### src/rtl/irq_pkg.sv
// Shared definitions for the interrupt controller: register map and a
// highest-set-bit helper used on both the eligible and in-service vectors.
package irq_pkg;

  localparam int NSRC = 8;

  localparam logic [2:0] REG_PEND  = 3'd0;
  localparam logic [2:0] REG_ENA   = 3'd1;
  localparam logic [2:0] REG_MODE  = 3'd2;
  localparam logic [2:0] REG_POL   = 3'd3;
  localparam logic [2:0] REG_SWSET = 3'd4;
  localparam logic [2:0] REG_ACK   = 3'd5;
  localparam logic [2:0] REG_EOI   = 3'd6;
  localparam logic [2:0] REG_INSVC = 3'd7;

  // Returns {valid, index} of the highest set bit; later iterations win.
  function automatic logic [3:0] hi_bit8(input logic [7:0] v);
    logic [3:0] r;
    r = 4'd0;
    for (int i = 0; i < 8; i++) begin
      if (v[i]) r = {1'b1, 3'(i)};
    end
    return r;
  endfunction

endpackage

### src/rtl/irq_sync_edge.sv
// Two-flop synchroniser per source with polarity correction and
// rising-edge detect on the corrected signal.
module irq_sync_edge
  import irq_pkg::*;
(
  input  logic            clk,
  input  logic            reset,
  input  logic [NSRC-1:0] irq_in,
  input  logic [NSRC-1:0] pol,
  output logic [NSRC-1:0] s,
  output logic [NSRC-1:0] edge_evt
);

  logic [NSRC-1:0] sync1;
  logic [NSRC-1:0] sync2;
  logic [NSRC-1:0] prev;

  always_ff @(posedge clk or posedge reset) begin
    if (reset) begin
      sync1 <= '0;
      sync2 <= '0;
      prev  <= '0;
    end else begin
      sync1 <= irq_in;
      sync2 <= sync1;
      prev  <= s;
    end
  end

  // A POL write flips s immediately, which can look like an edge.
  assign s        = sync2 ^ pol;
  assign edge_evt = s & ~prev;

endmodule

### src/rtl/irq_controller.sv
// J1 interrupt controller: pending/enable/mode/polarity registers on the IO
// bus, nested in-service tracking and a registered request vector to the core.
module irq_controller
  import irq_pkg::*;
#(
  parameter logic [15:0] BASE = 16'h0040
) (
  input  logic        clk,
  input  logic        reset,
  input  logic [7:0]  irq_in,
  input  logic [15:0] io_addr,
  input  logic        io_wr,
  input  logic        io_rd,
  input  logic [15:0] io_wdata,
  output logic [15:0] io_rdata,
  output logic [7:0]  int_rqst,
  output logic        sel
);

  logic [NSRC-1:0] pend, ena, mode, pol, insvc;
  logic [NSRC-1:0] s, edge_evt;
  logic [NSRC-1:0] above, elig, w1c, swset, ack_onehot, ack_clr;
  logic [NSRC-1:0] pend_nxt, insvc_acked, insvc_nxt;
  logic [3:0]      insvc_hi, elig_hi, eoi_hi;
  logic [2:0]      idx;
  logic            wr_hit, rd_hit, ack, eoi;
  logic            unused_bits;

  irq_sync_edge u_sync (
    .clk      (clk),
    .reset    (reset),
    .irq_in   (irq_in),
    .pol      (pol),
    .s        (s),
    .edge_evt (edge_evt)
  );

  assign sel         = (io_addr[15:4] == BASE[15:4]);
  assign idx         = io_addr[3:1];
  assign wr_hit      = io_wr & sel;
  assign rd_hit      = io_rd & sel;
  assign unused_bits = ^{io_addr[0], io_wdata[15:8]};

  assign insvc_hi = hi_bit8(insvc);
  assign above    = insvc_hi[3] ? (8'hFE << insvc_hi[2:0]) : 8'hFF;
  assign elig     = pend & ena & above;
  assign elig_hi  = hi_bit8(elig);

  assign ack        = rd_hit && (idx == REG_ACK) && elig_hi[3];
  assign eoi        = wr_hit && (idx == REG_EOI);
  assign ack_onehot = ack ? (8'd1 << elig_hi[2:0]) : 8'd0;
  assign ack_clr    = ack_onehot & mode;
  assign w1c        = (wr_hit && idx == REG_PEND)  ? io_wdata[7:0] : 8'd0;
  assign swset      = (wr_hit && idx == REG_SWSET) ? io_wdata[7:0] : 8'd0;

  // Edge bits: sets beat W1C, but an ACK clear beats everything.
  assign pend_nxt = (mode & (((pend & ~w1c) | edge_evt | swset) & ~ack_clr))
                  | (~mode & s);

  assign insvc_acked = insvc | ack_onehot;
  assign eoi_hi      = hi_bit8(insvc_acked);

  always_comb begin
    insvc_nxt = insvc_acked;
    if (eoi && eoi_hi[3]) insvc_nxt[eoi_hi[2:0]] = 1'b0;
  end

  always_ff @(posedge clk or posedge reset) begin
    if (reset) begin
      pend     <= '0;
      ena      <= '0;
      mode     <= '0;
      pol      <= '0;
      insvc    <= '0;
      int_rqst <= '0;
    end else begin
      pend     <= pend_nxt;
      insvc    <= insvc_nxt;
      int_rqst <= elig;
      if (wr_hit && idx == REG_ENA)  ena  <= io_wdata[7:0];
      if (wr_hit && idx == REG_MODE) mode <= io_wdata[7:0];
      if (wr_hit && idx == REG_POL)  pol  <= io_wdata[7:0];
    end
  end

  always_comb begin
    io_rdata = 16'h0000;
    if (sel) begin
      case (idx)
        REG_PEND:  io_rdata = {8'h00, pend};
        REG_ENA:   io_rdata = {8'h00, ena};
        REG_MODE:  io_rdata = {8'h00, mode};
        REG_POL:   io_rdata = {8'h00, pol};
        REG_ACK:   io_rdata = {elig_hi[3], 12'h000, elig_hi[2:0]};
        REG_INSVC: io_rdata = {8'h00, insvc};
        default:   io_rdata = 16'h0000;
      endcase
    end
  end

endmodule

### config.mk
export PLATFORM = asap7
export DESIGN_NAME = irq_controller
export DESIGN_NICKNAME = d
export VERILOG_FILES = /design/src/rtl/irq_pkg.sv /design/src/rtl/irq_sync_edge.sv /design/src/rtl/irq_controller.sv
export SDC_FILE = /design/constraint.sdc
export NUM_CORES = 1
export LEC_CHECK = 0
export BUFFER_PORTS_ARGS = -buffer_cell BUFx2_ASAP7_75t_R
export CORE_MARGIN = 2
export CORE_UTILIZATION = 40
export CORNER = WC
export DETAILED_ROUTE_END_ITERATION = 16
export GPL_TIMING_DRIVEN = 1
export HOLD_SLACK_MARGIN = 15.0
export PLACE_DENSITY_LB_ADDON = 0.08
export SYNTH_ARGS = -nofsm -noshare
export SYNTH_HDL_FRONTEND = slang
export SYNTH_SLANG_ARGS = --single-unit
### constraint.sdc
# times in ps, capacitances in fF
create_clock -name clk -period 689 [get_ports clk]
set_input_delay 68.9 -clock clk [delete_from_list [all_inputs] [get_ports clk]]
set_output_delay 68.9 -clock clk [all_outputs]
set_load 10 [all_outputs]
Word-level counts from Yosys, hierarchy flattened
Index checks and enable logic that the tools add are counted.

Register bits: 72. Bits of input ports: 44. Output and inout bits: 25. Logic and storage cells: 86.

$lt $le $gt $ge: 2. Equality and inequality tests: 8. Shift-type cells: 2. Multiplexer cells: 33. Bitwise operators: 21. Reductions and logical operators: 11.

Operators with widths (count): $mux W4 (24); $pmux W16 S6 (1); $and A8 B8 Y8 (9); $mux W8 (5); $not A8 Y8 (5); $or A8 B8 Y8 (4); $mux W16 (1); $eq A12 B3 Y1 const B (1); $eq A3 B3 Y1 const B (4); $logic_and A1 B1 Y1 (10); $shl A1 B3 Y8 const A (1); $shl A8 B3 Y8 const A (1); $xor A8 B8 Y8 (1); $eq A3 B2 Y1 const B (2); $lt A3 B4 Y1 const B (1); $demux W1 S3 (1); $eq A3 B1 Y1 const B (1); $ge A3 B1 Y1 const B (1); $logic_not A3 Y1 (1); $and A1 B1 Y1 (2); $mux W1 (1).

Longest topological paths before layout
Gate-level depths: netlist (run 1).

Depth after elaboration: 37. Gate-level depth with buffers: 10.

Hierarchy
A second synthesis (run 1) with hierarchy kept.

Cells, all modules: 397. Area, all modules: 58.991 µm².

Modules (own cells, without submodules): irq_controller (times used 1, cells an instance 347, area an instance 46.889 µm²); irq_sync_edge (times used 1, cells an instance 50, area an instance 12.101 µm²).

Least setup slack after synthesis (run 1)
Ideal clock, no wire load.

Path type: register -> output. Start: register insvc[6]. End: output io_rdata[0]. Data arrival time: 506.9 ps. Path slack: 113.2 ps. Stages on the path, launching flop included: 11. Cell sequence: DFFASRHQNx1 BUFx6f NAND2x1 NOR3x1 AND3x1 BUFx2 OR3x1 OA21x2 INVx1 OA222x2 NOR2x1.

Elaborated cells between the ends (all ways): 14. Classes of those cells: shift: 1; mux: 12; bitwise: 1.

RTL lines: from (decl) (RTL line irq_controller.sv:20) `logic [NSRC-1:0] pend, ena, mode, pol, insvc;`; from (signal assigned) (RTL line irq_controller.sv:78) `insvc <= insvc_nxt;`; $mux W4 * (2 in series) (RTL line irq_pkg.sv:21) `if (v[i]) r = {1'b1, 3'(i)};`; $shl A8 B3 Y8 (RTL line irq_controller.sv:45) `assign above = insvc_hi[3] ? (8'hFE << insvc_hi[2:0]) : 8'hFF;`; $mux W8 * (RTL line irq_controller.sv:45); $and A8 B8 Y8 * (RTL line irq_controller.sv:46) `assign elig = pend & ena & above;`; named net elig[3] (RTL line irq_controller.sv:22) `logic [NSRC-1:0] above, elig, w1c, swset, ack_onehot, ack_clr;`; $mux W4 * (5 in series) (RTL line irq_pkg.sv:21); $pmux W16 S6 * (RTL line irq_controller.sv:89) `case (idx)`; $mux W16 * (RTL line irq_controller.sv:88) `if (sel) begin`; to (decl) (RTL line irq_controller.sv:15) `output logic [15:0] io_rdata,`.

The timed path passes the listed nets; every way through them passes the cells marked *.

Worst setup path in the final report (run 1)
Start: register insvc[7]. End: output io_rdata[0].

Word-level cells in the longest chain between the ends: 13.

Ends and longest elaborated chain (RTL line): $mux W4 * (irq_pkg.sv:21); $shl A8 B3 Y8 (irq_controller.sv:45); $mux W8 * (irq_controller.sv:45); $and A8 B8 Y8 * (irq_controller.sv:46); $mux W4 (6 in series) (irq_pkg.sv:21); $mux W4 * (irq_pkg.sv:21); $pmux W16 S6 * (irq_controller.sv:89); $mux W16 * (irq_controller.sv:88).

Mark *: on every way between the ends. The rest lies on a longest branch, timed or not.

==> impl_metrics.ini, run 1 <==
[place]
preCtsSetupSlack_ps = 71.7
dp_hpwl_um = 1070
gp_congestion = 0.580
io_buffer_count = 52

[sta]
skew_ps = 5.69
tightestPinTransition_ps = 220
min_period_over_period_pct = 97.9
min_period_ps = 675
slew_viol_final = 0
finalSetupViolCount = 0
clock.fmax_mhz = 1480
hold_viol = 0
layout_setup_ws_ps = 14.2
maxSlewHeadroom_pct = 31.2

[worst_setup_path]
crit_arrival_ps = 606
crit_path_end_kind = output pin
critPathLaunchType = register
worstSetupPathType = register to output pin
crit_required_ps = 620
cp_max_fo = 5

[route]
totalWireLength_um = 1390
routed-wl-m3_um = 685
antenna_left = 0
wl_per_cell_um = 2.14
wl_m2_um = 555
drt_pre_antenna_iters = 4
drt_iter0_markers = 149
via_count = 4371
post-route-drc-count = 0
routed-wl-m4_um = 89
viasPerCell = 6.72

[cells_and_area]
fill_cells = 800
fin_nets = 602
antenna_cells = 0
final_cell_mix = 89 x BUFx2, 72 x DFFASRHQNx1, 72 x TIEHIx1
drive_above_1_share_pct = 41.1
syn_to_final_growth_pct = 21.9
final_common_cell = BUFx2

[grt]
globalRouteOverflowTotal = 0
grt_pass1_wl_um = 2150
grt_pass1_vias = 3962
grt_max_degree = 48
grtUsageTotal_pct = 6.51

[synth]
synth_flop_cell = DFFASRHQNx1
netlist_area_sq_um = 59.2
synth_cell_types = 44
yosysSeqAreaShare_pct = 46.1
yosysWarningCount = 1
synth_cells = 398
async_reset_ff_share_pct = 100
avgSynthCellArea_sq_um = 0.149
synth-seq-cells = 72

[die]
rows = 44
dieArea_sq_um = 261
coreArea_sq_um = 144
dieWidth_um = 16.2
chipHeight_um = 16.2
initial_utilization_pct = 41.2
io_pins = 69

[clock_network]
cts_num_sinks = 72
cts_htree_levels = 3
cts_buffer_depth = 2
cts_buffers = 9
root_buffer = BUFx4
clk_pin_slew_ps = 32
cts_tree = built
insertion_delay_ps = 92

[hold_path]
hp-class = primary input to asynchronous set/reset pin

[status]
status = complete, no violations

[pwr]
total_power_uw = 168
ir_drop_mv = 0.881
cellPowerDensity_nw_per_um2 = 2330
p_leak_uw = 0.803

[run]
max-cap-violations = 0
## layer usage
| metal | GRT usage (%) | part of all wire, % | vias up |
|---|---|---|---|
| M7 | 0 | 0 | - |
| M6 | 0 | 0 | 0 |
| M5 | 2.08 | 4.3 | 0 |
| M4 | 2.15 | 6.4 | 52 |
| M3 | 12.9 | 49 | 209 |
| M2 | 14.5 | 40 | 2486 |
| M1 | - | - | 1624 |
## logic make-up (layout without fill, tap and decap cells)
logic type | Yosys count | after routing | synth area share, %
AOI/OAI and AO/OA | 121 | 121 | 24.7
and+or+nand+nor | 121 | 121 | 19.4
other | 2 | 79 | 0.148
buffers and inverters | 74 | 161 | 7.46
xor gates and xnor gates | 8 | 8 | 2.17
DFF | 72 | 72 | 46.1
## worst max-delay path, stage by stage, from the launching register on
cell and delay, ps:
DFFASRHQNx1 118, BUFx3 48, AND4x1 30, OR5x1 90, AO21x1 45, OA21x2 37, INVx1 23, OA222x2 54
NOR2x1 20, BUFx6f 45
## synth_stat cells, types with 2 or more instances
cell type     n  share of area, %
OR5x1         4              0.79
OA211x2      10               2.0
DFFASRHQNx1  72                46
AO221x1       8               2.0
OAI21x1       5              0.98
AO211x2       2              0.79
OR2x2        10               1.5
AND4x2        2              0.39
OA22x2       11               2.7
OR3x1        12               1.8
AO21x1       23               3.4
BUFx5         2              0.39
OR4x1         7               1.2
OR2x4         2              0.39
OR4x2         3              0.59
OA31x2        2              0.74
XOR2x2        8               2.2
AND4x1        2              0.34
BUFx2        17               2.1
AND2x2       17               2.5
NOR2x1       13               1.9
OA21x2       36               6.2
NOR3x1        4               1.1
AOI21x1      10               2.0
INVx1        48               3.5
AND3x1        8               1.2
OA222x2       7               2.1
BUFx6f        4              0.98
NAND2x1      34               5.0
## final cells by class
cell class	instances	area (sq um)	share of cell area, %
multi-input combinational	250	27.5	38.1
tap	88	2.57	3.56
inverter	49	2.20	3.05
sequential	72	27.3	37.8
tie	79	3.46	4.79
timing repair buffer	97	7.32	10.1
clock inverter	1	0.0729	0.101
clock buffer	14	1.78	2.47
## flip-flops by register name, summed over array words and instances (netlist names)
register	cells
insvc	8
u_sync.sync1	8
u_sync.prev	8
pend	8
pol	8
int_rqst	8
u_sync.sync2	8
ena	8
mode	8
## power by group
part	switching (uW)	internal [uW]
sequential	0.593	77.8
clock	31.9	37.9
combinational	12.1	7.34
total	44.6	123
## timing repair
action,in CTS,in global routing
gates resized for setup,2,5
setup endpoints to repair,1,1
pin swaps,0,1
hold buffers,22,2
setup buffers,3,8
hold endpoints to repair,23,6
## final timing paths
path	start	end	slack, ps	cells after the start
max	insvc[7]$_DFF_PP0_	io_rdata[0]	14	9
max in group asynchronous	reset	insvc[6]$_DFF_PP0_	489	3
max reg2reg	insvc[7]$_DFF_PP0_	insvc[1]$_DFF_PP0_	101	9
min	reset	u_sync.prev[2]$_DFF_PP0_	19	2
min in group clk	irq_in[3]	u_sync.sync1[3]$_DFF_PP0_	25	3
min reg2reg	u_sync.sync1[1]$_DFF_PP0_	u_sync.sync2[1]$_DFF_PP0_	62	1
## per-stage QoR
step | cells | setup TNS, ps | hold WS [ps] | util [%] | cell area [sq um]
after floorplan | 475 | 0 | 50.0 | - | 62.6
after global placement | 600 | 0 | 67.2 | 46.9 | 67.4
after detailed placement | 600 | 0 | 68.3 | 46.9 | 67.4
after CTS | 640 | 0 | 15.5 | 49.6 | 71.3
after global routing | 650 | -1.28 | 15.3 | 50.2 | 72.2
final | 650 | 0 | 19.4 | 50.2 | 72.2
Power figures use the tool's default switching activity.
==> run 2, diff against run 1 <==
--- a/config.mk
+++ b/config.mk
@@ -13,6 +13,10 @@
 export GPL_TIMING_DRIVEN = 1
 export HOLD_SLACK_MARGIN = 15.0
 export PLACE_DENSITY_LB_ADDON = 0.08
+export RECOVER_POWER = 25
+export SKIP_LAST_GASP = 1
 export SYNTH_ARGS = -nofsm -noshare
 export SYNTH_HDL_FRONTEND = slang
+export SYNTH_HIERARCHICAL = 1
+export SYNTH_MINIMUM_KEEP_SIZE = 0
 export SYNTH_SLANG_ARGS = --single-unit
==> impl_metrics.ini, run 2 <==
[status]
status = complete, but fails checks
violations = slew limit

[cells_and_area]
final_cell_mix = 97 x BUFx2, 72 x DFFASRHQNx1, 72 x TIEHIx1
syn_to_final_growth_pct = 20.6
fin_area_sq_um = 71.2
post-route-util_pct = 49.7
fin_nets = 599
fill_cells = 785
final_common_cell = BUFx2
antenna_cells = 0
drive_above_1_share_pct = 36.7

[grt]
grt_max_degree = 26
grt_pass1_vias = 3763
grt_pass1_wl_um = 2030
grtUsageTotal_pct = 6.17
globalRouteOverflowTotal = 0

[pwr]
total_power_uw = 160
ir_drop_mv = 0.739
p_leak_uw = 0.765
cellPowerDensity_nw_per_um2 = 2250

[synth]
synth-seq-cells = 72
yosysWarningCount = 33
async_reset_ff_share_pct = 100
yosysMostFrequentCell = DFFASRHQNx1
synth_cell_types = 39
yosysTopAreaCell = DFFASRHQNx1
netlist.area_leader.share_pct = 46.3
synthTopCellsByArea = DFFASRHQNx1 46%, NAND2x1 6.2%, OA21x2 5.5%, AO21x1 4.2%, INVx1 3.7%
synth_common_cells = 72 x DFFASRHQNx1, 50 x INVx1, 42 x NAND2x1, 32 x OA21x2, 28 x AO21x1
synth_cells = 397
netlist_area_sq_um = 59.0
avgSynthCellArea_sq_um = 0.149
yosysSeqAreaShare_pct = 46.3
synth_flop_cell = DFFASRHQNx1

[route]
antenna_left = 0
drt_pre_antenna_iters = 4
totalWireLength_um = 1310
drt_iter0_markers = 112
viasPerCell = 6.37
routed-wl-m4_um = 80
post-route-drc-count = 0
wl_m2_um = 540
routed-wl-m3_um = 633
wl_per_cell_um = 2.03
via_count = 4119

[place]
io_buffer_count = 52
gp_congestion = 0.557
dp_hpwl_um = 1020
post_dp_cell_area_sq_um = 67.2

[clock_network]
clk_pin_slew_ps = 34
cts_num_sinks = 72
cts_buffers = 9
insertion_delay_ps = 92
cts_htree_levels = 3
cts_buffer_depth = 2
cts_tree = built
root_buffer = BUFx4

[run]
max-cap-violations = 0

[die]
dieArea_sq_um = 261
coreArea_sq_um = 143
chipHeight_um = 16.1
io_pins = 69
dieWidth_um = 16.1
rows = 44
initial_utilization_pct = 41.2

[sta]
min_period_over_period_pct = 98.1
skew_ps = 6.54
finalSetupViolCount = 0
rsz0062_at_grt = yes
hold_viol = 0
slew_viol_final = 26
tightestPinTransition_ps = 365
min_period_ps = 676
maxSlewHeadroom_pct = -14.1
clock.fmax_mhz = 1480

[worst_setup_path]
crit_required_ps = 620
worstSetupPathType = register to output pin
crit_arrival_ps = 607
cp_max_fo = 8
critPathLaunchType = register
crit_path_end_kind = output pin

[hold_path]
hp-class = primary input to register
==> run 2: cell types whose count changed after synthesis, moves of 4 or more <==
cell	change
AO21x1	+5
OR3x1	-4
XOR2x2	-8
OA22x2	-5
XNOR2x1	+8
AND2x4	+7
OR2x2	-7
AO221x1	-6
OA21x2	-4
NOR2x1	+10
NAND2x1	+8
AOI221x1	+6
==> run 2: through the flow <==
step	hold slack, ps	worst slack, ps	cells	setup TNS (ps)
2_1_floorplan	50.0	115	473	0
3_3_place_gp	67.3	68.7	599	0
3_5_place_dp	67.9	62.7	599	0
4_1_cts	15.2	1.88	635	0
5_1_grt	18.7	-15.4	647	-15.4
6_report	25.7	12.9	647	0
==> run 2: repair_timing <==
item	CTS	global route
pin swaps	0	2
endpoints found under the setup margin	2	2
setup buffers	2	5
hold buffers	19	7
hold endpoints to repair	16	18
gates resized for setup	1	1
==> run 2: final cells by class <==
cell class	count	area, sq um	area share [%]
tie cells	79	3.46	4.86
clock inverters	2	0.190	0.266
well taps	88	2.57	3.61
inverters	51	2.25	3.16
repair buffers	95	6.94	9.75
multi-input cells	247	27.2	38.2
flip-flops and latches	72	27.3	38.4
clock buffers	13	1.31	1.84
==> run 2: logic make-up (layout without fill, tap and decap cells) <==
group | Yosys count | count (layout) | synth area share (%)
simple gates | 125 | 125 | 20.7
buf+inv | 75 | 161 | 7.51
flops | 72 | 72 | 46.3
compound gates | 114 | 114 | 22.9
xor+xnor | 8 | 8 | 2.37
other cells | 3 | 79 | 0.222
==> run 2: worst paths after layout <==
| kind | endpoint | slack [ps] | cells after the start | start |
|---|---|---|---|---|
| setup / recovery | io_rdata[0] | 13 | 8 | insvc[4]$_DFF_PP0_ |
| hold reg to reg | u_sync/sync2[2]$_DFF_PP0_ | 67 | 1 | u_sync/sync1[2]$_DFF_PP0_ |
| max in group asynchronous | mode[0]$_DFFE_PP0P_ | 376 | 4 | reset |
| hold / removal | u_sync/sync1[1]$_DFF_PP0_ | 26 | 3 | irq_in[1] |
| min in group asynchronous | u_sync/sync1[1]$_DFF_PP0_ | 42 | 4 | reset |
| setup reg to reg | insvc[0]$_DFF_PP0_ | 76 | 10 | insvc[7]$_DFF_PP0_ |
==> run 2: power breakdown <==
group	internal (uW)	leakage (uW)	switching, uW	total (uW)
registers	78.2	0.196	0.800	79.2
clock network	26.8	0.0242	33.1	59.9
logic	8.04	0.545	12.3	20.9
==> run 2: worst max-delay path: stages, from the launching register on <==
cell	delay, ps
DFFASRHQNx1	116
AND4x2	86
AND5x1	69
OAI21x1	32
AOI211x1	45
NOR2x1	41
OA21x2	47
NOR2x1	14
BUFx2	61
==> run 2: metal layers <==
layer / share of wire, % / track usage, %
M4: 6.1 / 1.60
M3: 48 / 12.2
M7: 0 / 0
M2: 41 / 13.8
M5: 4.3 / 2.44
M6: 0 / 0
==> run 3, diff against run 2 <==
--- a/config.mk
+++ b/config.mk
@@ -6,8 +6,10 @@
 export NUM_CORES = 1
 export LEC_CHECK = 0
 export BUFFER_PORTS_ARGS = -buffer_cell BUFx2_ASAP7_75t_R
+export CELL_PAD_IN_SITES_DETAIL_PLACEMENT = 0
+export CELL_PAD_IN_SITES_GLOBAL_PLACEMENT = 2
 export CORE_MARGIN = 2
-export CORE_UTILIZATION = 40
+export CORE_UTILIZATION = 39
 export CORNER = WC
 export DETAILED_ROUTE_END_ITERATION = 16
 export GPL_TIMING_DRIVEN = 1
==> impl_metrics.ini, run 3 (synthesized netlist as in run 2, its figures left out) <==
[clock_network]
cts_num_sinks = 72
insertion_delay_ps = 94
cts_buffers = 9
cts_tree = built
cts_htree_levels = 3
clk_pin_slew_ps = 38
cts_buffer_depth = 2
root_buffer = BUFx4

[worst_setup_path]
cp_slowest_stage_delay_ps = 116
path_cells = AND4x2, AND5x1, OAI21x1, AOI211x1, NOR2x1, OA21x2, NOR2x1, BUFx4f
crit_arrival_ps = 598
cp_max_fo = 7
critPathLaunchType = register
crit_path_end_kind = output pin
cpMostUsedCell = NOR2x1
worstSetupPathType = register to output pin
crit_required_ps = 620
crit_slowest_cell = DFFASRHQNx1
worst-path-buf-inv = 1
crit_family = simple AND/OR/NAND/NOR gates

[grt]
grt_max_degree = 26
grt_pass1_vias = 3840
gr-usage-m2_pct = 14.2
globalRouteOverflowTotal = 0
grt.busiest_layer = M2
grtUsageTotal_pct = 6.21
grt_pass1_wl_um = 2080
m4_usage_pct = 1.61
grt_util_m3_pct = 12.1

[pwr]
p_leak_uw = 0.778
ir_drop_mv = 0.770
cellPowerDensity_nw_per_um2 = 2380

[cells_and_area]
syn_to_final_growth_pct = 21.8
final_cell_mix = 95 x BUFx2, 72 x DFFASRHQNx1, 72 x TIEHIx1
fill_cells = 798
fin_nets = 600
antenna_cells = 0
fin_area_sq_um = 71.9
post-route-util_pct = 49.6
final_common_cell = BUFx2
drive_above_1_share_pct = 36.7

[die]
io_pins = 69
dieArea_sq_um = 266
rows = 44
chipHeight_um = 16.3
initial_utilization_pct = 40.7
coreArea_sq_um = 145
dieWidth_um = 16.3

[route]
post-route-drc-count = 0
drt_pre_antenna_iters = 4
via_count = 4170
wl_per_cell_um = 2.07
totalWireLength_um = 1350
antenna_left = 0
viasPerCell = 6.43
drt_iter0_markers = 120

[run]
max-cap-violations = 0

[sta]
hold_viol = 0
tns_ps = 0
tightestPinTransition_ps = 346
clock.fmax_mhz = 1500
slew_viol_final = 26
finalSetupViolCount = 0
maxSlewHeadroom_pct = -7.98
skew_ps = 6.02
min_period_over_period_pct = 96.8
min_period_ps = 667

[place]
dp_hpwl_um = 1040
io_buffer_count = 52
gp_congestion = 0.558
post_dp_cell_area_sq_um = 67.2

[status]
status = complete, but fails checks
violations = slew limit

[hold_path]
hp-class = primary input to register
run 3: cell types whose count changed in the layout (fill, tap and decap cells not counted), sizes merged:
cell	before	now
INV	53	54
CKINVDC	0	1
run 3: layout make-up:
class,instances,area (sq um),share of cell area [%]
sequential,72,27.3,38.0
multi-input combinational,247,27.1,37.8
timing repair buffer,96,7.04,9.80
tie,79,3.46,4.81
tap,88,2.57,3.57
inverter,51,2.25,3.13
clock buffer,12,1.50,2.09
clock inverter,4,0.598,0.832
run 3: worst reg2reg max path: cells and delay by family, from the launching register on:
kind                   cells  stage delay [ps]
buffers and inverters      1               36
DFF                        1              121
and+or+nand+nor            3              180
AOI/OAI and AO/OA          5              244
run 3: final timing paths:
kind                                            from                         to  slack (ps)  cells after the start
min in group asynchronous                      reset  u_sync/sync1[7]$_DFF_PP0_          42                      4
hold reg to reg            u_sync/sync1[1]$_DFF_PP0_  u_sync/sync2[1]$_DFF_PP0_          65                      1
max in group asynchronous                      reset         ena[5]$_DFFE_PP0P_         387                      4
setup / recovery                  insvc[7]$_DFF_PP0_                io_rdata[0]          22                      8
setup reg to reg                  insvc[6]$_DFF_PP0_         insvc[4]$_DFF_PP0_          80                      9
hold / removal                             irq_in[3]  u_sync/sync1[3]$_DFF_PP0_          22                      3
run 3: power breakdown:
| part | switching [uW] | total [uW] | leakage (uW) | internal (uW) |
|---|---|---|---|---|
| registers | 0.786 | 79.0 | 0.196 | 78.0 |
| clock network | 36.9 | 71.4 | 0.0331 | 34.5 |
| logic | 12.4 | 20.9 | 0.549 | 7.98 |
run 3: routing by layer:
metal	wire length (um)	vias to the layer above
M1	-	1559
M2	548	2368
M3	648	196
M4	89	47
M5	60	0
M6	0	0
M7	0	-
run 3: through the flow:
step                hold WS [ps]  setup slack, ps  std cells  power, uW
global route                15.2           -0.718        649        177
floorplan                   50.0              115        473       95.9
detailed placement          68.4             63.4        598        100
global placement            67.5             67.3        598        100
CTS                         18.2             1.33        644        173
finish                      21.7             22.3        649        171
run 3: what timing repair did:
action                                  4_1_cts  5_1_grt
resized for setup                             1        2
endpoints found under the setup margin        2        2
cloned                                        0        0
hold buffers                                 26        0
pin swaps                                     0        1
setup buffers                                 4        5
endpoints found under the hold margin        42        0
